==> config.mk <==
export PLATFORM = asap7
export DESIGN_NAME = pifo_last_rank_tracker_flat
export DESIGN_NICKNAME = d
export VERILOG_FILES = /design/src/rtl/pifo_rank_pkg.sv /design/src/rtl/pifo_last_rank_tracker_if.sv /design/src/rtl/rank_key_cmp.sv /design/src/rtl/pifo_last_rank_tracker.sv /design/src/flat_wrapper.sv
export SDC_FILE = /design/constraint.sdc
export NUM_CORES = 1
export LEC_CHECK = 0
export ABC_AREA = 0
export BUFFER_PORTS_ARGS = -buffer_cell BUFx2_ASAP7_75t_R
export CAP_MARGIN = 5
export CORE_MARGIN = 0.75
export CORE_UTILIZATION = 52
export CORNER = WC
export DETAILED_ROUTE_END_ITERATION = 10
export HOLD_SLACK_MARGIN = 8.0
export PLACE_DENSITY_LB_ADDON = 0.3
export SLEW_MARGIN = 40
export SYNTH_ARGS = -nofsm -noshare
export SYNTH_HDL_FRONTEND = slang
export SYNTH_SLANG_ARGS = --single-unit
==> constraint.sdc <==
# times in ps, capacitances in fF
create_clock -name clk_dp -period 660 [get_ports clk_dp]
set_input_delay 132 -clock clk_dp [delete_from_list [all_inputs] [get_ports clk_dp]]
set_output_delay 132 -clock clk_dp [all_outputs]
set_load 3 [all_outputs]
==> src/rtl/pifo_rank_pkg.sv <==
// Rank-word layout shared by the WRR rank calculator, the PIFO and the
// last-rank tracker. A rank word is {valid, rank[18:0], reserved[11:0]};
// the low 13 rank bits form the {overflow epoch, round} ordering key.
package pifo_rank_pkg;

    localparam int VALID_BIT = 31;
    localparam int RANK_LSB  = 12;
    localparam int RANK_W    = 19;
    localparam int RSVD_W    = 12;
    localparam int ROUND_W   = 11;
    localparam int OVF_W     = 2;
    localparam int CLASS_W   = 5;
    localparam int DATA_W    = 32;
    localparam int KEY_W     = OVF_W + ROUND_W;
    localparam int PORT_W    = 3;

    typedef logic [KEY_W-1:0] rank_key_t;

    typedef struct packed {
        logic              valid;
        logic [RANK_W-1:0] rank;
        logic [RSVD_W-1:0] rsvd;
    } rank_word_t;

    // Ordering key of a rank word: {ovf, round} taken from the low rank bits.
    function automatic rank_key_t rank_key(input rank_word_t w);
        return w.rank[KEY_W-1:0];
    endfunction

endpackage

==> src/rtl/pifo_last_rank_tracker_if.sv <==
// Bundle of the dequeue-event, CPU-access and last_pkt_info signals of the
// last-rank tracker. master = event/CPU source side, slave = the tracker.
interface pifo_last_rank_tracker_if
    import pifo_rank_pkg::*;
#(
    parameter int NUM_PORTS = 5,
    parameter int DATA_W    = 32
);
    // Dequeue events and CPU requests are single-cycle strobes with no
    // backpressure: the tracker accepts every strobe in the cycle it is seen.
    // cpu_out_valid is a one-cycle response pulse following a read request.
    logic                        deq_valid;
    logic [PORT_W-1:0]           deq_port;
    logic [DATA_W-1:0]           deq_data;
    logic                        cpu_valid;
    logic [PORT_W-1:0]           cpu_index;
    logic                        cpu_read_sig;
    logic                        cpu_clear_sig;
    logic                        cpu_out_valid;
    logic [PORT_W-1:0]           cpu_out_index;
    logic [DATA_W-1:0]           cpu_out_val;
    logic [NUM_PORTS*DATA_W-1:0] last_pkt_info;

    modport master (
        output deq_valid, deq_port, deq_data,
        output cpu_valid, cpu_index, cpu_read_sig, cpu_clear_sig,
        input  cpu_out_valid, cpu_out_index, cpu_out_val,
        input  last_pkt_info
    );

    modport slave (
        input  deq_valid, deq_port, deq_data,
        input  cpu_valid, cpu_index, cpu_read_sig, cpu_clear_sig,
        output cpu_out_valid, cpu_out_index, cpu_out_val,
        output last_pkt_info
    );

endinterface

==> src/rtl/rank_key_cmp.sv <==
// Modular newer-or-equal compare of two {ovf, round} keys. The key space is
// treated as a circle: new is newer-or-equal when (new - old) mod 2^W falls
// in the lower half, which makes the epoch 3 -> 0 wrap order correctly.
module rank_key_cmp
    import pifo_rank_pkg::*;
#(
    parameter int W = KEY_W
) (
    input  logic [W-1:0] i_new_key,
    input  logic [W-1:0] i_old_key,
    output logic         o_newer_or_eq
);

    logic [W-1:0] w_diff;

    // Wrapping subtraction; the MSB of the distance marks "older".
    assign w_diff        = i_new_key - i_old_key;
    assign o_newer_or_eq = ~w_diff[W-1];

endmodule

==> src/rtl/pifo_last_rank_tracker.sv <==
// Keeps, per egress port, the most recent dequeued rank word and feeds it
// back to the rank calculator on last_pkt_info. Dequeue events are staged
// one cycle, then compared against the stored key and written (2-cycle
// latency). Older-round events are dropped. CPU can read and clear entries.
// Optional build macro LAST_RANK_STALE_CNT_EN adds per-port stale-drop
// counters that are reported in the low bits of CPU reads.
module pifo_last_rank_tracker
    import pifo_rank_pkg::*;
#(
    parameter int NUM_PORTS = 5,
    parameter int ROUND_W   = pifo_rank_pkg::ROUND_W,
    parameter int OVF_W     = pifo_rank_pkg::OVF_W,
    parameter int DATA_W    = pifo_rank_pkg::DATA_W
) (
    input  logic                     clk_dp,
    input  logic                     rst,
    pifo_last_rank_tracker_if.slave  bus
);

    localparam int KW = OVF_W + ROUND_W;

    // Stage-1 registers (only qualified events are captured).
    logic                 r_s1_valid;
    logic [PORT_W-1:0]    r_s1_port;
    logic [DATA_W-1:0]    r_s1_data;

    // Per-port stored rank words.
    logic [DATA_W-1:0]    r_entry [NUM_PORTS];

    // CPU response registers.
    logic                 r_out_valid;
    logic [PORT_W-1:0]    r_out_index;
    logic [DATA_W-1:0]    r_out_val;

    logic                 w_deq_ok;
    logic                 w_old_valid;
    logic [KW-1:0]        w_old_key;
    logic                 w_newer;
    logic                 w_accept;
    logic                 w_stale;
    logic [NUM_PORTS-1:0] w_wr;
    logic [NUM_PORTS-1:0] w_clr;
    logic [NUM_PORTS-1:0] w_drop;
    logic [DATA_W-1:0]    w_view [NUM_PORTS];
    logic [DATA_W-1:0]    w_rd_word;

`ifdef LAST_RANK_STALE_CNT_EN
    logic [15:0]          r_cnt [NUM_PORTS];
`endif

    // Only in-range ports carrying a valid rank word enter the pipeline.
    assign w_deq_ok = bus.deq_valid
                   && (32'(bus.deq_port) < NUM_PORTS)
                   && bus.deq_data[VALID_BIT];

    // Stage 1: capture the dequeue event.
    always_ff @(posedge clk_dp or negedge rst) begin
        if (!rst) begin
            r_s1_valid <= 1'b0;
            r_s1_port  <= '0;
            r_s1_data  <= '0;
        end else begin
            r_s1_valid <= w_deq_ok;
            if (w_deq_ok) begin
                r_s1_port <= bus.deq_port;
                r_s1_data <= bus.deq_data;
            end
        end
    end

    // Select the stored valid bit and key of the staged event's port.
    always_comb begin
        w_old_valid = 1'b0;
        w_old_key   = '0;
        for (int p = 0; p < NUM_PORTS; p++) begin
            if (r_s1_port == PORT_W'(p)) begin
                w_old_valid = r_entry[p][VALID_BIT];
                w_old_key   = r_entry[p][RANK_LSB +: KW];
            end
        end
    end

    rank_key_cmp #(.W(KW)) u_key_cmp (
        .i_new_key     (r_s1_data[RANK_LSB +: KW]),
        .i_old_key     (w_old_key),
        .o_newer_or_eq (w_newer)
    );

    assign w_accept = r_s1_valid && (!w_old_valid || w_newer);
    assign w_stale  = r_s1_valid && w_old_valid && !w_newer;

    // Per-port write, stale-drop and CPU-clear decodes.
    always_comb begin
        w_wr   = '0;
        w_clr  = '0;
        w_drop = '0;
        for (int p = 0; p < NUM_PORTS; p++) begin
            w_wr[p]   = w_accept && (r_s1_port == PORT_W'(p));
            w_drop[p] = w_stale  && (r_s1_port == PORT_W'(p));
            w_clr[p]  = bus.cpu_valid && bus.cpu_clear_sig
                     && (bus.cpu_index == PORT_W'(p));
        end
    end

    // Stage 2: update entries; a CPU clear on the same port wins.
    always_ff @(posedge clk_dp or negedge rst) begin
        if (!rst) begin
            for (int p = 0; p < NUM_PORTS; p++) begin
                r_entry[p] <= '0;
            end
        end else begin
            for (int p = 0; p < NUM_PORTS; p++) begin
                if (w_clr[p]) begin
                    r_entry[p] <= '0;
                end else if (w_wr[p]) begin
                    r_entry[p] <= r_s1_data;
                end
            end
        end
    end

`ifdef LAST_RANK_STALE_CNT_EN
    // Saturating per-port stale-drop counters, cleared with the entry.
    always_ff @(posedge clk_dp or negedge rst) begin
        if (!rst) begin
            for (int p = 0; p < NUM_PORTS; p++) begin
                r_cnt[p] <= '0;
            end
        end else begin
            for (int p = 0; p < NUM_PORTS; p++) begin
                if (w_clr[p]) begin
                    r_cnt[p] <= '0;
                end else if (w_drop[p] && (r_cnt[p] != 16'hFFFF)) begin
                    r_cnt[p] <= r_cnt[p] + 16'd1;
                end
            end
        end
    end

    // CPU view: reserved field replaced by the count; bits [11:8] also
    // flag a count that has outgrown the 12-bit field.
    always_comb begin
        for (int p = 0; p < NUM_PORTS; p++) begin
            w_view[p] = {r_entry[p][DATA_W-1:RSVD_W],
                         r_cnt[p][RSVD_W-1:0] | {{4{|r_cnt[p][15:12]}}, 8'h00}};
        end
    end
`else
    // CPU view is the stored word as-is.
    always_comb begin
        for (int p = 0; p < NUM_PORTS; p++) begin
            w_view[p] = r_entry[p];
        end
    end
`endif

    // CPU read mux; out-of-range indices read as zero.
    always_comb begin
        w_rd_word = '0;
        for (int p = 0; p < NUM_PORTS; p++) begin
            if (bus.cpu_index == PORT_W'(p)) begin
                w_rd_word = w_view[p];
            end
        end
    end

    // CPU read response, one cycle after the request (pre-clear value).
    always_ff @(posedge clk_dp or negedge rst) begin
        if (!rst) begin
            r_out_valid <= 1'b0;
            r_out_index <= '0;
            r_out_val   <= '0;
        end else begin
            r_out_valid <= bus.cpu_valid && bus.cpu_read_sig;
            if (bus.cpu_valid && bus.cpu_read_sig) begin
                r_out_index <= bus.cpu_index;
                r_out_val   <= w_rd_word;
            end
        end
    end

    assign bus.cpu_out_valid = r_out_valid;
    assign bus.cpu_out_index = r_out_index;
    assign bus.cpu_out_val   = r_out_val;

    for (genvar p = 0; p < NUM_PORTS; p++) begin : g_lpi
        assign bus.last_pkt_info[p*DATA_W +: DATA_W] = r_entry[p];
    end

endmodule

==> src/flat_wrapper.sv <==
// flat-port wrapper written by rule: the top's interface ports become plain ports
module pifo_last_rank_tracker_flat import pifo_rank_pkg::*;
#(
    parameter int NUM_PORTS = 5,
    parameter int ROUND_W   = pifo_rank_pkg::ROUND_W,
    parameter int OVF_W     = pifo_rank_pkg::OVF_W,
    parameter int DATA_W    = pifo_rank_pkg::DATA_W
)
  (clk_dp, rst, bus_deq_valid, bus_deq_port, bus_deq_data, bus_cpu_valid, bus_cpu_index, bus_cpu_read_sig, bus_cpu_clear_sig, bus_cpu_out_valid, bus_cpu_out_index, bus_cpu_out_val, bus_last_pkt_info);
  pifo_last_rank_tracker_if #(.NUM_PORTS(NUM_PORTS), .DATA_W(DATA_W)) bus_i ();
  input  logic clk_dp;
  input  logic rst;
  input wire logic [$bits(bus_i.deq_valid)-1:0] bus_deq_valid;
  input wire logic [$bits(bus_i.deq_port)-1:0] bus_deq_port;
  input wire logic [$bits(bus_i.deq_data)-1:0] bus_deq_data;
  input wire logic [$bits(bus_i.cpu_valid)-1:0] bus_cpu_valid;
  input wire logic [$bits(bus_i.cpu_index)-1:0] bus_cpu_index;
  input wire logic [$bits(bus_i.cpu_read_sig)-1:0] bus_cpu_read_sig;
  input wire logic [$bits(bus_i.cpu_clear_sig)-1:0] bus_cpu_clear_sig;
  output wire logic [$bits(bus_i.cpu_out_valid)-1:0] bus_cpu_out_valid;
  output wire logic [$bits(bus_i.cpu_out_index)-1:0] bus_cpu_out_index;
  output wire logic [$bits(bus_i.cpu_out_val)-1:0] bus_cpu_out_val;
  output wire logic [$bits(bus_i.last_pkt_info)-1:0] bus_last_pkt_info;
  assign bus_i.deq_valid = bus_deq_valid;
  assign bus_i.deq_port = bus_deq_port;
  assign bus_i.deq_data = bus_deq_data;
  assign bus_i.cpu_valid = bus_cpu_valid;
  assign bus_i.cpu_index = bus_cpu_index;
  assign bus_i.cpu_read_sig = bus_cpu_read_sig;
  assign bus_i.cpu_clear_sig = bus_cpu_clear_sig;
  assign bus_cpu_out_valid = bus_i.cpu_out_valid;
  assign bus_cpu_out_index = bus_i.cpu_out_index;
  assign bus_cpu_out_val = bus_i.cpu_out_val;
  assign bus_last_pkt_info = bus_i.last_pkt_info;
  pifo_last_rank_tracker #(.NUM_PORTS(NUM_PORTS), .ROUND_W(ROUND_W), .OVF_W(OVF_W), .DATA_W(DATA_W)) u_core (.clk_dp(clk_dp), .rst(rst), .bus(bus_i));
endmodule
---- Word level (Yosys, flattened, before mapping) ----
Cells that the tools add are included.
operators by class
  reductions and logical operators ........ 24
  $lt $le $gt $ge ......................... 1
  add/sub/neg operators ................... 1
  eq/ne operators ......................... 8
  multiplexer cells ....................... 25
  bitwise operators ....................... 1
operator list
  operator            count
  $mux 32             15
  $mux 13             5
  $logic_and 1x1->1   15
  $sub 13x13->13      1
  $eq 3x2->1 const B  4
  $reduce_bool 2->1   5
  $eq 3x1->1 const B  2
  $eq 3x3->1 const B  2
  $logic_not 3->1     2
  $mux 1              5
  $lt 3x3->1 const B  1
  $logic_not 1->1     1
  $logic_or 1x1->1    1
  $not 1->1           1
word-level totals
  output and inout bits ................... 196
  flip-flop bits (word level) ............. 232
  word-level logic and storage cells ...... 71

---- Longest topological paths before layout ----
Gate-level depths: netlist (run 1).
  depth in word-level cells ............... 13
  depth in mapped cells ................... 14

---- Modules after synthesis ----
From an unflattened synthesis (run 1), not the netlist that was laid out.
second synthesis, totals
  cell total of the unflattened synthesis .. 1100
  area, all modules ....................... 174.158 um^2
by module, submodules not included
  module                  instances  area each (um^2)  cells each
  pifo_last_rank_tracker  1          169.390           1059
  rank_key_cmp            1          4.768             41

---- Least setup slack after synthesis (run 1) ----
No wires, ideal clock.
  path kind ............................... register to register
  start ................................... register u_core.r_s1_port[1]
  end ..................................... register u_core.r_entry (netlist bit u_core.bus.last_pkt_info[33])
  period minus slack after synthesis ...... 747.3 ps
  required time ........................... 619.4 ps
  arrival time ............................ 706.6 ps
  slack ................................... -87.3 ps
  stages on the path, launching flop included .. 14
  cell sequence ........................... DFFASRHQNx1 INVx2 BUFx2 AO211x2 AND4x1 XNOR2x2 NOR3x1 AND4x1 NOR3x1 OR5x1 OR5x1 BUFx6f BUFx12f OAI22x1
on the way
  cells in the longest elaborated chain, start to end .. 12
  elaborated cells on any way between the ends .. 22
  those cells by class .................... 1 x add/sub; 4 x eq/ne; 10 x mux; 1 x bitwise; 6 x reduce/logical
RTL lines
  element                         RTL line                       text
  start: declaration              pifo_last_rank_tracker.sv:24   logic [PORT_W-1:0] r_s1_port;
  start signal: assignment        pifo_last_rank_tracker.sv:65   r_s1_port <= bus.deq_port;
  $logic_not 3->1                 pifo_last_rank_tracker.sv:76   if (r_s1_port == PORT_W'(p)) begin
  $mux 13 (5 in a row)            pifo_last_rank_tracker.sv:76
  $sub 13x13->13                  rank_key_cmp.sv:17             assign w_diff = i_new_key - i_old_key;
  $not 1->1                       rank_key_cmp.sv:18             assign o_newer_or_eq = ~w_diff[W-1];
  $logic_or 1x1->1                pifo_last_rank_tracker.sv:89   assign w_accept = r_s1_valid && (!w_old_valid || w_newer);
  $logic_and 1x1->1               pifo_last_rank_tracker.sv:89
  $logic_and 1x1->1 *             pifo_last_rank_tracker.sv:98   w_wr[p] = w_accept && (r_s1_port == PORT_W'(p));
  $reduce_bool 2->1 (no line) *   n/a
  end signal: indexed assignment  pifo_last_rank_tracker.sv:116  r_entry[p] <= r_s1_data;
  end: declaration                pifo_last_rank_tracker.sv:28   logic [DATA_W-1:0] r_entry [NUM_PORTS];
Every way passes the cells marked *; elsewhere a longest branch is shown, timed or not.
A chain may end at the register's enable or synchronous reset.

---- Worst setup path in the final report (run 1) ----
  start ................................... register u_core.r_s1_port[1]
  end ..................................... register u_core.r_entry (netlist bit u_core.bus.last_pkt_info[125])
The elaborated chain is that of the path after synthesis.

==> impl_metrics.env, run 1 <==
export IMPL_period_share=1.19
export IMPL_synth_seq_area_share=0.511
export IMPL_dp_slack_ps=-109
export IMPL_overflow=0
export IMPL_hold_viol=0
export IMPL_fin_util=0.674
export IMPL_fin_cells=1830
export IMPL_worstSetupPathType="reg -> reg"
export IMPL_max_freq_mhz=1280
export IMPL_setup_violations=160
export IMPL_wire_per_inst_um=2.64
export IMPL_drtPass1Iterations=4
export IMPL_grt_max_degree=84
export IMPL_drt_m2_wl_um=1510
export IMPL_grt_pass1_vias=12600
export IMPL_status="complete, but fails checks"
export IMPL_place_inst=1750
export IMPL_hp_class="in -> reg"
export IMPL_dr_wl_m3_um=2390
export IMPL_synth_flop_cell="DFFASRHQNx1"
export IMPL_track_usage=0.146
export IMPL_dr_wl_m4_um=750
export IMPL_antenna_left=0
export IMPL_setup_worst_path_start_class="flop"
export IMPL_r2r_slack_ps=-123
export IMPL_fin_tns_setup_ps=-17275
export IMPL_hp_start="bus_deq_data[28]"
export IMPL_clkLatencyLatePin_ps=151
export IMPL_drc_errors=0
export IMPL_leakage_uw=2.29
export IMPL_placeableCoreArea_um2=328
export IMPL_nets=1719
export IMPL_dp_hpwl_um=3340
export IMPL_io_pins=240
export IMPL_failed_checks="negative setup slack"
export IMPL_num_rows=67
export IMPL_clock_sinks=232
export IMPL_worst_slew_pin_slew_ps=182
export IMPL_rr_endpoint="u_core.bus.last_pkt_info[125]"
export IMPL_ys_warn_count=1
export IMPL_min_path_cells=2
export IMPL_root_buffer="BUFx4"
export IMPL_rsz0062_at_grt="true"
export IMPL_r2r_start="u_core.r_s1_port[1]"
export IMPL_maxSlewHeadroom=0.432
export IMPL_ys_types=41
export IMPL_portBuffers=239
export IMPL_drive_above_1_share=0.370
export IMPL_ys_ff_latch=232
export IMPL_cap_violations=0
export IMPL_clk_path_buf_depth=3
export IMPL_synth_area_um2=172
export IMPL_start_util=0.524
export IMPL_required_ps=763
export IMPL_synthTopCellsByArea="DFFASRHQNx1 51%, OAI22x1 14%, INVx1 5.5%"
export IMPL_yosysTopAreaCell="DFFASRHQNx1"
export IMPL_die_h_um=19.7
export IMPL_post_drt_via_cell_ratio=7.70
export IMPL_fin_ws_ps=-123
export IMPL_gp_congestion=0.595
export IMPL_syn_to_final_growth_pct=28.6
export IMPL_finalMaxSlewViolations=0
export IMPL_antennaDiodeCount=0
export IMPL_crit_path_end_kind="flop"
export IMPL_hold_end="u_core.r_s1_data[28]"
export IMPL_cp_arrival_ps=886
export IMPL_vias=14100
export IMPL_dieArea_um2=388
export IMPL_drtIter0Drc=435
export IMPL_cp_max_fo=11
export IMPL_syn_area_per_cell_um2=0.157
export IMPL_layout_commonest_cell="BUFx2"
export IMPL_power_density_nw_per_um2=7190
export IMPL_cts_tree="done"
export IMPL_synthArstFlopShare=1.00
export IMPL_final_cell_mix="368 x BUFx2, 232 x DFFASRHQNx1, 232 x TIEHIx1"
export IMPL_htreeDepth=1
export IMPL_skew_ps=14.2
export IMPL_ir_drop_mv=1.95
export IMPL_ff2ff_path_depth=14
export IMPL_cts_buffers=29
export IMPL_syn_inst=1097
export IMPL_die_w_um=19.7
export IMPL_grt_pass1_wl_um=7110
export IMPL_synth_top_area_share=0.511
export IMPL_wirelength_um=4830
export IMPL_post_route_min_period_ps=783
export IMPL_cts_clk_slew_worst_paths_ps=25
==> final cells by class <==
type	count	area (µm²)
Multi-Input combinational cell	536	65.8
Timing Repair Buffer	425	35.9
Clock buffer	50	7.70
Tap cell	134	3.91
Tie cell	232	10.1
Fill cell	1704	107
Sequential cell	232	87.9
Inverter	219	9.68
Clock inverter	2	0.146
==> registers in the layout (all words and copies together) (netlist names) <==
name	cells
u_core.r_s1_port	3
u_core.bus.cpu_out_valid	1
u_core.bus.cpu_out_val	32
u_core.r_s1_data	32
u_core.bus.cpu_out_index	3
u_core.r_s1_valid	1
u_core.bus.last_pkt_info	160
==> stage by stage <==
stage               cell area, µm²  hold slack, ps  power, µW
floorplan                      183            80.9       1030
global placement               209            83.6       1280
detailed placement             209            84.1       1290
CTS                            219            9.23       1580
global route                   221            7.92       1630
finish                         221            12.8       1590
==> worst max path at each step <==
stage | startpoint | end | cells after the start
global route | u_core.r_s1_port[1] | u_core.bus.last_pkt_info[64] | 14
finish | u_core.r_s1_port[1] | u_core.bus.last_pkt_info[125] | 14
global placement | u_core.r_s1_port[0] | u_core.bus.last_pkt_info[43] | 11
CTS | u_core.r_s1_port[0] | u_core.bus.last_pkt_info[95] | 13
detailed placement | u_core.r_s1_port[0] | u_core.bus.last_pkt_info[43] | 12
floorplan | u_core.r_s1_port[1] | u_core.bus.last_pkt_info[33] | 13
==> metal layers <==
| metal | part of all wire | track usage |
|---|---|---|
| M4 | 0.16 | 0.0334 |
| M5 | 0.039 | 0.0350 |
| M2 | 0.31 | 0.345 |
| M3 | 0.49 | 0.305 |
| M7 | 0 | 0 |
| M6 | 0 | 0 |
==> critical path, stage by stage, from the launching register on <==
cell and delay, ps:
DFFASRHQNx1 106, BUFx6f 44, NAND2x2 38, BUFx3 38, OR3x1 22, AND4x1 49
XNOR2x2 59, NOR3x1 23, AND4x2 64, NOR3x1 21, OR5x1 81, BUFx3 37
OR3x2 68, BUFx10 48, OAI22x1 26
==> report_power, final <==
group / switching, µW / internal [µW] / total [µW]
registers: 124 / 474 / 599
logic: 385 / 314 / 700
clock network: 118 / 172 / 290
==> synthesized netlist by cell type, drive strengths merged (2+ instances only) <==
| cell | instances |
|---|---|
| OA211 | 3 |
| XNOR2 | 4 |
| INV | 219 |
| AO32 | 4 |
| NOR3 | 4 |
| AND5 | 2 |
| AND2 | 36 |
| AOI21 | 38 |
| OAI22 | 164 |
| NAND2 | 12 |
| AO21 | 52 |
| OR2 | 10 |
| AND4 | 4 |
| OR5 | 2 |
| AND3 | 44 |
| OR3 | 26 |
| OA21 | 6 |
| NOR2 | 24 |
| BUF | 109 |
| AO31 | 2 |
| AOI22 | 5 |
| AO211 | 3 |
| OA222 | 33 |
| OR4 | 14 |
| OA22 | 37 |
| DFFASRHQN | 232 |
==> repair_timing <==
action / 4_1_cts / 5_1_grt
gates resized for setup: 43 / 11
setup endpoints to repair: 160 / 160
endpoints found under the hold margin: 0 / 25
hold buffers: 0 / 15
gates cloned: 7 / 1
pin swaps: 14 / 3
setup buffers: 3 / 0
==> cell families after synthesis <==
family                     Yosys count  share of synthesized area
AOI/OAI and AO/OA                  352                      0.280
adders and majority gates            1                   0.000763
DFF                                232                      0.511
and+or+nand+nor                    179                     0.0960
buffers and inverters              328                      0.108
other                                1                   0.000254
xor gates and xnor gates             4                    0.00373
(Power assumes the default switching activity.)
==> run 2: changes to the inputs <==
--- a/config.mk
+++ b/config.mk
@@ -9,7 +9,7 @@
 export BUFFER_PORTS_ARGS = -buffer_cell BUFx2_ASAP7_75t_R
 export CAP_MARGIN = 5
 export CORE_MARGIN = 0.75
-export CORE_UTILIZATION = 52
+export CORE_UTILIZATION = 61
 export CORNER = WC
 export DETAILED_ROUTE_END_ITERATION = 10
 export HOLD_SLACK_MARGIN = 8.0
==> constraint.sdc (replaced) <==
# times in ps, capacitances in fF
create_clock -name clk_dp -period 940 [get_ports clk_dp]
set_input_delay 188 -clock clk_dp [delete_from_list [all_inputs] [get_ports clk_dp]]
set_output_delay 188 -clock clk_dp [all_outputs]
set_load 0.5 [all_outputs]
==> impl_metrics.env, run 2 (same netlist as run 1, synthesis figures left out) <==
export IMPL_dp_slack_ps=84.6
export IMPL_maxSlewHeadroom=0.407
export IMPL_period_share=0.938
export IMPL_clock_sinks=232
export IMPL_io_pins=240
export IMPL_syn_to_final_growth_pct=21.1
export IMPL_cap_violations=0
export IMPL_placeableCoreArea_um2=276
export IMPL_wirelength_um=4450
export IMPL_power_uw=993
export IMPL_nets=1579
export IMPL_die_w_um=18.3
export IMPL_max_freq_mhz=1130
export IMPL_power_density_nw_per_um2=4770
export IMPL_clkLatencyLatePin_ps=149
export IMPL_status="finished clean"
export IMPL_cts_tree="done"
export IMPL_post_drt_via_cell_ratio=7.93
export IMPL_setup_violations=0
export IMPL_antenna_left=0
export IMPL_final_cell_mix="267 x BUFx2, 232 x DFFASRHQNx1, 232 x TIEHIx1"
export IMPL_drc_errors=0
export IMPL_dr_wl_m4_um=747
export IMPL_overflow=0
export IMPL_cp_arrival_ps=984
export IMPL_cp_max_fo=22
export IMPL_hp_class="in -> async"
export IMPL_hold_viol=0
export IMPL_track_usage=0.157
export IMPL_crit_path_end_kind="flop"
export IMPL_grt_pass1_vias=11900
export IMPL_antennaDiodeCount=0
export IMPL_rsz0062_at_grt="false"
export IMPL_drtPass1Iterations=4
export IMPL_drive_above_1_share=0.310
export IMPL_htreeDepth=1
export IMPL_largest_reg_flops=160
export IMPL_cts_buffers=28
export IMPL_required_ps=1042
export IMPL_cts_resized_gates=0
export IMPL_fin_tns_setup_ps=0
export IMPL_dieArea_um2=335
export IMPL_worstSetupPathType="reg -> reg"
export IMPL_portBuffers=239
export IMPL_place_inst=1621
export IMPL_fin_cells=1679
export IMPL_layout_commonest_cell="BUFx2"
export IMPL_dp_hpwl_um=3040
export IMPL_wire_per_inst_um=2.65
export IMPL_whs_ps=57.2
export IMPL_skew_ps=13.4
export IMPL_num_rows=61
export IMPL_vias=13300
export IMPL_cts_clk_slew_worst_paths_ps=24
export IMPL_postCtsSetupRepairBufs=0
export IMPL_finalMaxSlewViolations=0
export IMPL_leakage_uw=2.05
export IMPL_drtIter0Drc=310
export IMPL_gp_congestion=0.615
export IMPL_ir_drop_mv=1.81
export IMPL_clk_path_buf_depth=3
export IMPL_grt_pass1_wl_um=6730
export IMPL_hold_buffers=0
export IMPL_post_route_min_period_ps=881
export IMPL_fin_ws_ps=58.5
export IMPL_start_util=0.624
export IMPL_grt_max_degree=92
export IMPL_r2r_start="u_core.r_s1_port[2]"
export IMPL_drt_m2_wl_um=1340
export IMPL_die_h_um=18.3
export IMPL_rr_endpoint="u_core.bus.last_pkt_info[62]"
export IMPL_worst_slew_pin_slew_ps=190
export IMPL_root_buffer="BUFx4"
export IMPL_dr_wl_m3_um=2230
export IMPL_r2r_slack_ps=59
export IMPL_setup_worst_path_start_class="flop"
export IMPL_ff2ff_path_depth=11
## run 2: changes by cell type in the layout (fill, tap and decap cells not counted), moves of 3 or more
| cell | delta |
|---|---|
| BUFx10 | +3 |
| BUFx2 | -101 |
| OR3x2 | -3 |
| BUFx8 | -4 |
| OR3x1 | +3 |
| BUFx12f | -6 |
| BUFx6f | -22 |
| BUFx3 | -15 |
## run 2: stage by stage
stage / util / cell area, µm²
3_3_place_gp: 0.716 / 197
3_5_place_dp: 0.720 / 199
2_1_floorplan: - / 182
4_1_cts: 0.749 / 207
5_1_grt: 0.755 / 208
6_report: 0.755 / 208
## run 2: final cells by class
class | count | area, µm²
Tap cell | 122 | 3.56
Fill cell | 1329 | 67.4
Multi-Input combinational cell | 536 | 65.4
Timing Repair Buffer | 286 | 23.5
Clock buffer | 48 | 7.70
Clock inverter | 4 | 0.306
Inverter | 219 | 9.67
Tie cell | 232 | 10.1
Sequential cell | 232 | 87.9
## run 2: how the worst max path moves through the flow
stage	to	depth (start not counted)	slack [ps]	start
final	u_core.bus.last_pkt_info[62]	11	59	u_core.r_s1_port[2]
after detailed placement	u_core.bus.last_pkt_info[53]	12	85	u_core.r_s1_port[0]
after CTS	u_core.bus.last_pkt_info[37]	12	71	u_core.r_s1_port[0]
after global placement	u_core.bus.last_pkt_info[61]	12	98	u_core.r_s1_port[0]
after floorplan	u_core.bus.last_pkt_info[33]	13	193	u_core.r_s1_port[1]
after global routing	u_core.bus.last_pkt_info[61]	12	41	u_core.r_s1_port[0]
## run 2: critical path, stage by stage, from the launching register on
cell and delay, ps:
DFFASRHQNx1 150, INVx3 77, OR4x1 70, OA211x2 64
AO21x1 37, AO32x1 45, AO21x2 48, AND3x1 30
OR5x1 91, OR5x1 85, BUFx2 87, OAI22x1 37
## run 2: per-layer routing
metal,GRT usage,part of all wire
M3,0.324,0.50
M7,0,0
M4,0.0411,0.17
M2,0.376,0.30
M5,0.0315,0.030
M6,0,0
## run 2: power breakdown
part	internal (µW)	switching, µW	leakage, µW
combinational	184	140	1.39
sequential	336	124	0.514
clock	123	83.0	0.149
total	644	347	2.05
==> run 3: changes to the inputs <==
--- a/config.mk
+++ b/config.mk
@@ -9,7 +9,7 @@
 export BUFFER_PORTS_ARGS = -buffer_cell BUFx2_ASAP7_75t_R
 export CAP_MARGIN = 5
 export CORE_MARGIN = 0.75
-export CORE_UTILIZATION = 61
+export CORE_UTILIZATION = 40
 export CORNER = WC
 export DETAILED_ROUTE_END_ITERATION = 10
 export HOLD_SLACK_MARGIN = 8.0
==> impl_metrics.env, run 3 (same netlist as run 1, synthesis figures left out) <==
export IMPL_status="finished clean"
export IMPL_register_area_um2=87.9
export IMPL_leakage_uw=2.05
export IMPL_cp_max_fo=20
export IMPL_layout_commonest_cell="BUFx2"
export IMPL_period_share=0.969
export IMPL_wire_per_inst_um=2.93
export IMPL_fin_tns_setup_ps=0
export IMPL_clk_path_buf_depth=3
export IMPL_fillers=2193
export IMPL_grt_use_m4=0.0228
export IMPL_skew_ps=12.2
export IMPL_largest_reg_flops=160
export IMPL_cts_resized_gates=0
export IMPL_cts_buffers=30
export IMPL_use_m2=0.289
export IMPL_grt_max_degree=82
export IMPL_start_util=0.405
export IMPL_fin_util=0.494
export IMPL_overflow=0
export IMPL_post_drt_via_cell_ratio=7.80
export IMPL_drive_above_1_share=0.312
export IMPL_fin_cells=1715
export IMPL_cp_arrival_ps=1023
export IMPL_worst_slew_pin_slew_ps=185
export IMPL_cts_tree="done"
export IMPL_worstSetupPathType="reg -> reg"
export IMPL_place_inst=1650
export IMPL_hold_viol=0
export IMPL_power_density_nw_per_um2=4780
export IMPL_portBuffers=239
export IMPL_ir_drop_mv=1.38
export IMPL_finalMaxSlewViolations=0
export IMPL_placeableCoreArea_um2=424
export IMPL_post_route_min_period_ps=911
export IMPL_io_pins=240
export IMPL_rsz0062_at_grt="false"
export IMPL_gp_congestion=0.589
export IMPL_place_area_um2=199
export IMPL_num_rows=76
export IMPL_drc_errors=0
export IMPL_clock_sinks=232
export IMPL_max_freq_mhz=1100
export IMPL_setup_violations=0
export IMPL_crit_path_end_kind="flop"
export IMPL_grt_most_used_layer="M2"
export IMPL_multi_input_area_um2=65.4
export IMPL_postCtsSetupRepairBufs=0
export IMPL_grt_pass1_vias=11800
export IMPL_htreeDepth=1
export IMPL_nets=1585
export IMPL_dp_hpwl_um=3410
export IMPL_wirelength_um=5030
export IMPL_antenna_left=0
export IMPL_hp_class="in -> async"
export IMPL_dr_wl_m4_um=536
export IMPL_dieArea_um2=494
export IMPL_maxSlewHeadroom=0.422
export IMPL_cap_violations=0
export IMPL_drtIter0Drc=389
export IMPL_hold_buffers=0
export IMPL_syn_to_final_growth_pct=21.9
export IMPL_drtPass1Iterations=6
export IMPL_grt_pass1_wl_um=7410
export IMPL_root_buffer="BUFx4"
export IMPL_required_ps=1052
export IMPL_use_m3=0.248
export IMPL_whs_ps=42.7
export IMPL_die_w_um=22.2
export IMPL_setup_worst_path_start_class="flop"
export IMPL_dr_wl_m3_um=2530
export IMPL_final_cell_mix="261 x BUFx2, 232 x DFFASRHQNx1, 232 x TIEHIx1"
export IMPL_final_cell_area_um2=210
export IMPL_vias=13400
export IMPL_track_usage=0.119
export IMPL_clkLatencyLatePin_ps=152
export IMPL_cts_clk_slew_worst_paths_ps=23
export IMPL_drt_m2_wl_um=1830
export IMPL_die_h_um=22.2
export IMPL_antennaDiodeCount=0
-- run 3: layout make-up --
cell class | count | area share
clock buffer | 51 | 0.0395
timing repair buffer | 290 | 0.112
tie | 232 | 0.0484
multi-input combinational | 536 | 0.312
tap | 152 | 0.0211
clock inverter | 3 | 0.00111
sequential | 232 | 0.420
inverter | 219 | 0.0461
-- run 3: per-stage QoR --
step,setup WS [ps],power (µW)
after detailed placement,64.7,785
after global routing,3.83,1040
after global placement,80.3,781
after CTS,54.9,1000
after floorplan,193,638
final,28.9,1000
-- run 3: worst max-delay path, cell delays in order, from the launching register on --
cell         delay (ps)
DFFASRHQNx1          93
BUFx2                85
NAND2x2              62
NOR2x1               73
AOI22x1              44
AND2x2               43
OR4x1                56
AO32x1               60
AND4x1               33
OR5x1                87
OR3x1                57
BUFx3                48
BUFx6f               45
BUFx10               46
OAI22x1              25
-- run 3: path summary, 6_finish.rpt --
kind | start | end | slack [ps] | depth (start not counted)
max | u_core.r_s1_port[1] | u_core.bus.last_pkt_info[66] | 29 | 14
min | rst | u_core.r_s1_data[7] | 43 | 1
max reg2reg | u_core.r_s1_port[1] | u_core.bus.last_pkt_info[66] | 29 | 14
min reg2reg | u_core.bus.cpu_out_val[15] | u_core.bus.cpu_out_val[15] | 83 | 1
max in group asynchronous | rst | u_core.r_s1_data[17] | 669 | 3
min in group clk_dp | bus_deq_data[27] | u_core.r_s1_data[27] | 65 | 2
-- run 3: where the power goes --
| part | switching, µW | leakage (µW) | total (µW) | internal (µW) |
|---|---|---|---|---|
| Combinational | 141 | 1.38 | 325 | 182 |
| Clock | 85.2 | 0.158 | 217 | 132 |
| Sequential | 123 | 0.514 | 459 | 335 |
| Total | 350 | 2.05 | 1000 | 650 |
-- run 3: per-layer routing --
layer / part of all wire / vias to the layer above
M5: 0.027 / 0
M3: 0.50 / 1088
M2: 0.36 / 7662
M7: 0 / -
M4: 0.11 / 187
M1: - / 4444
M6: 0 / 0
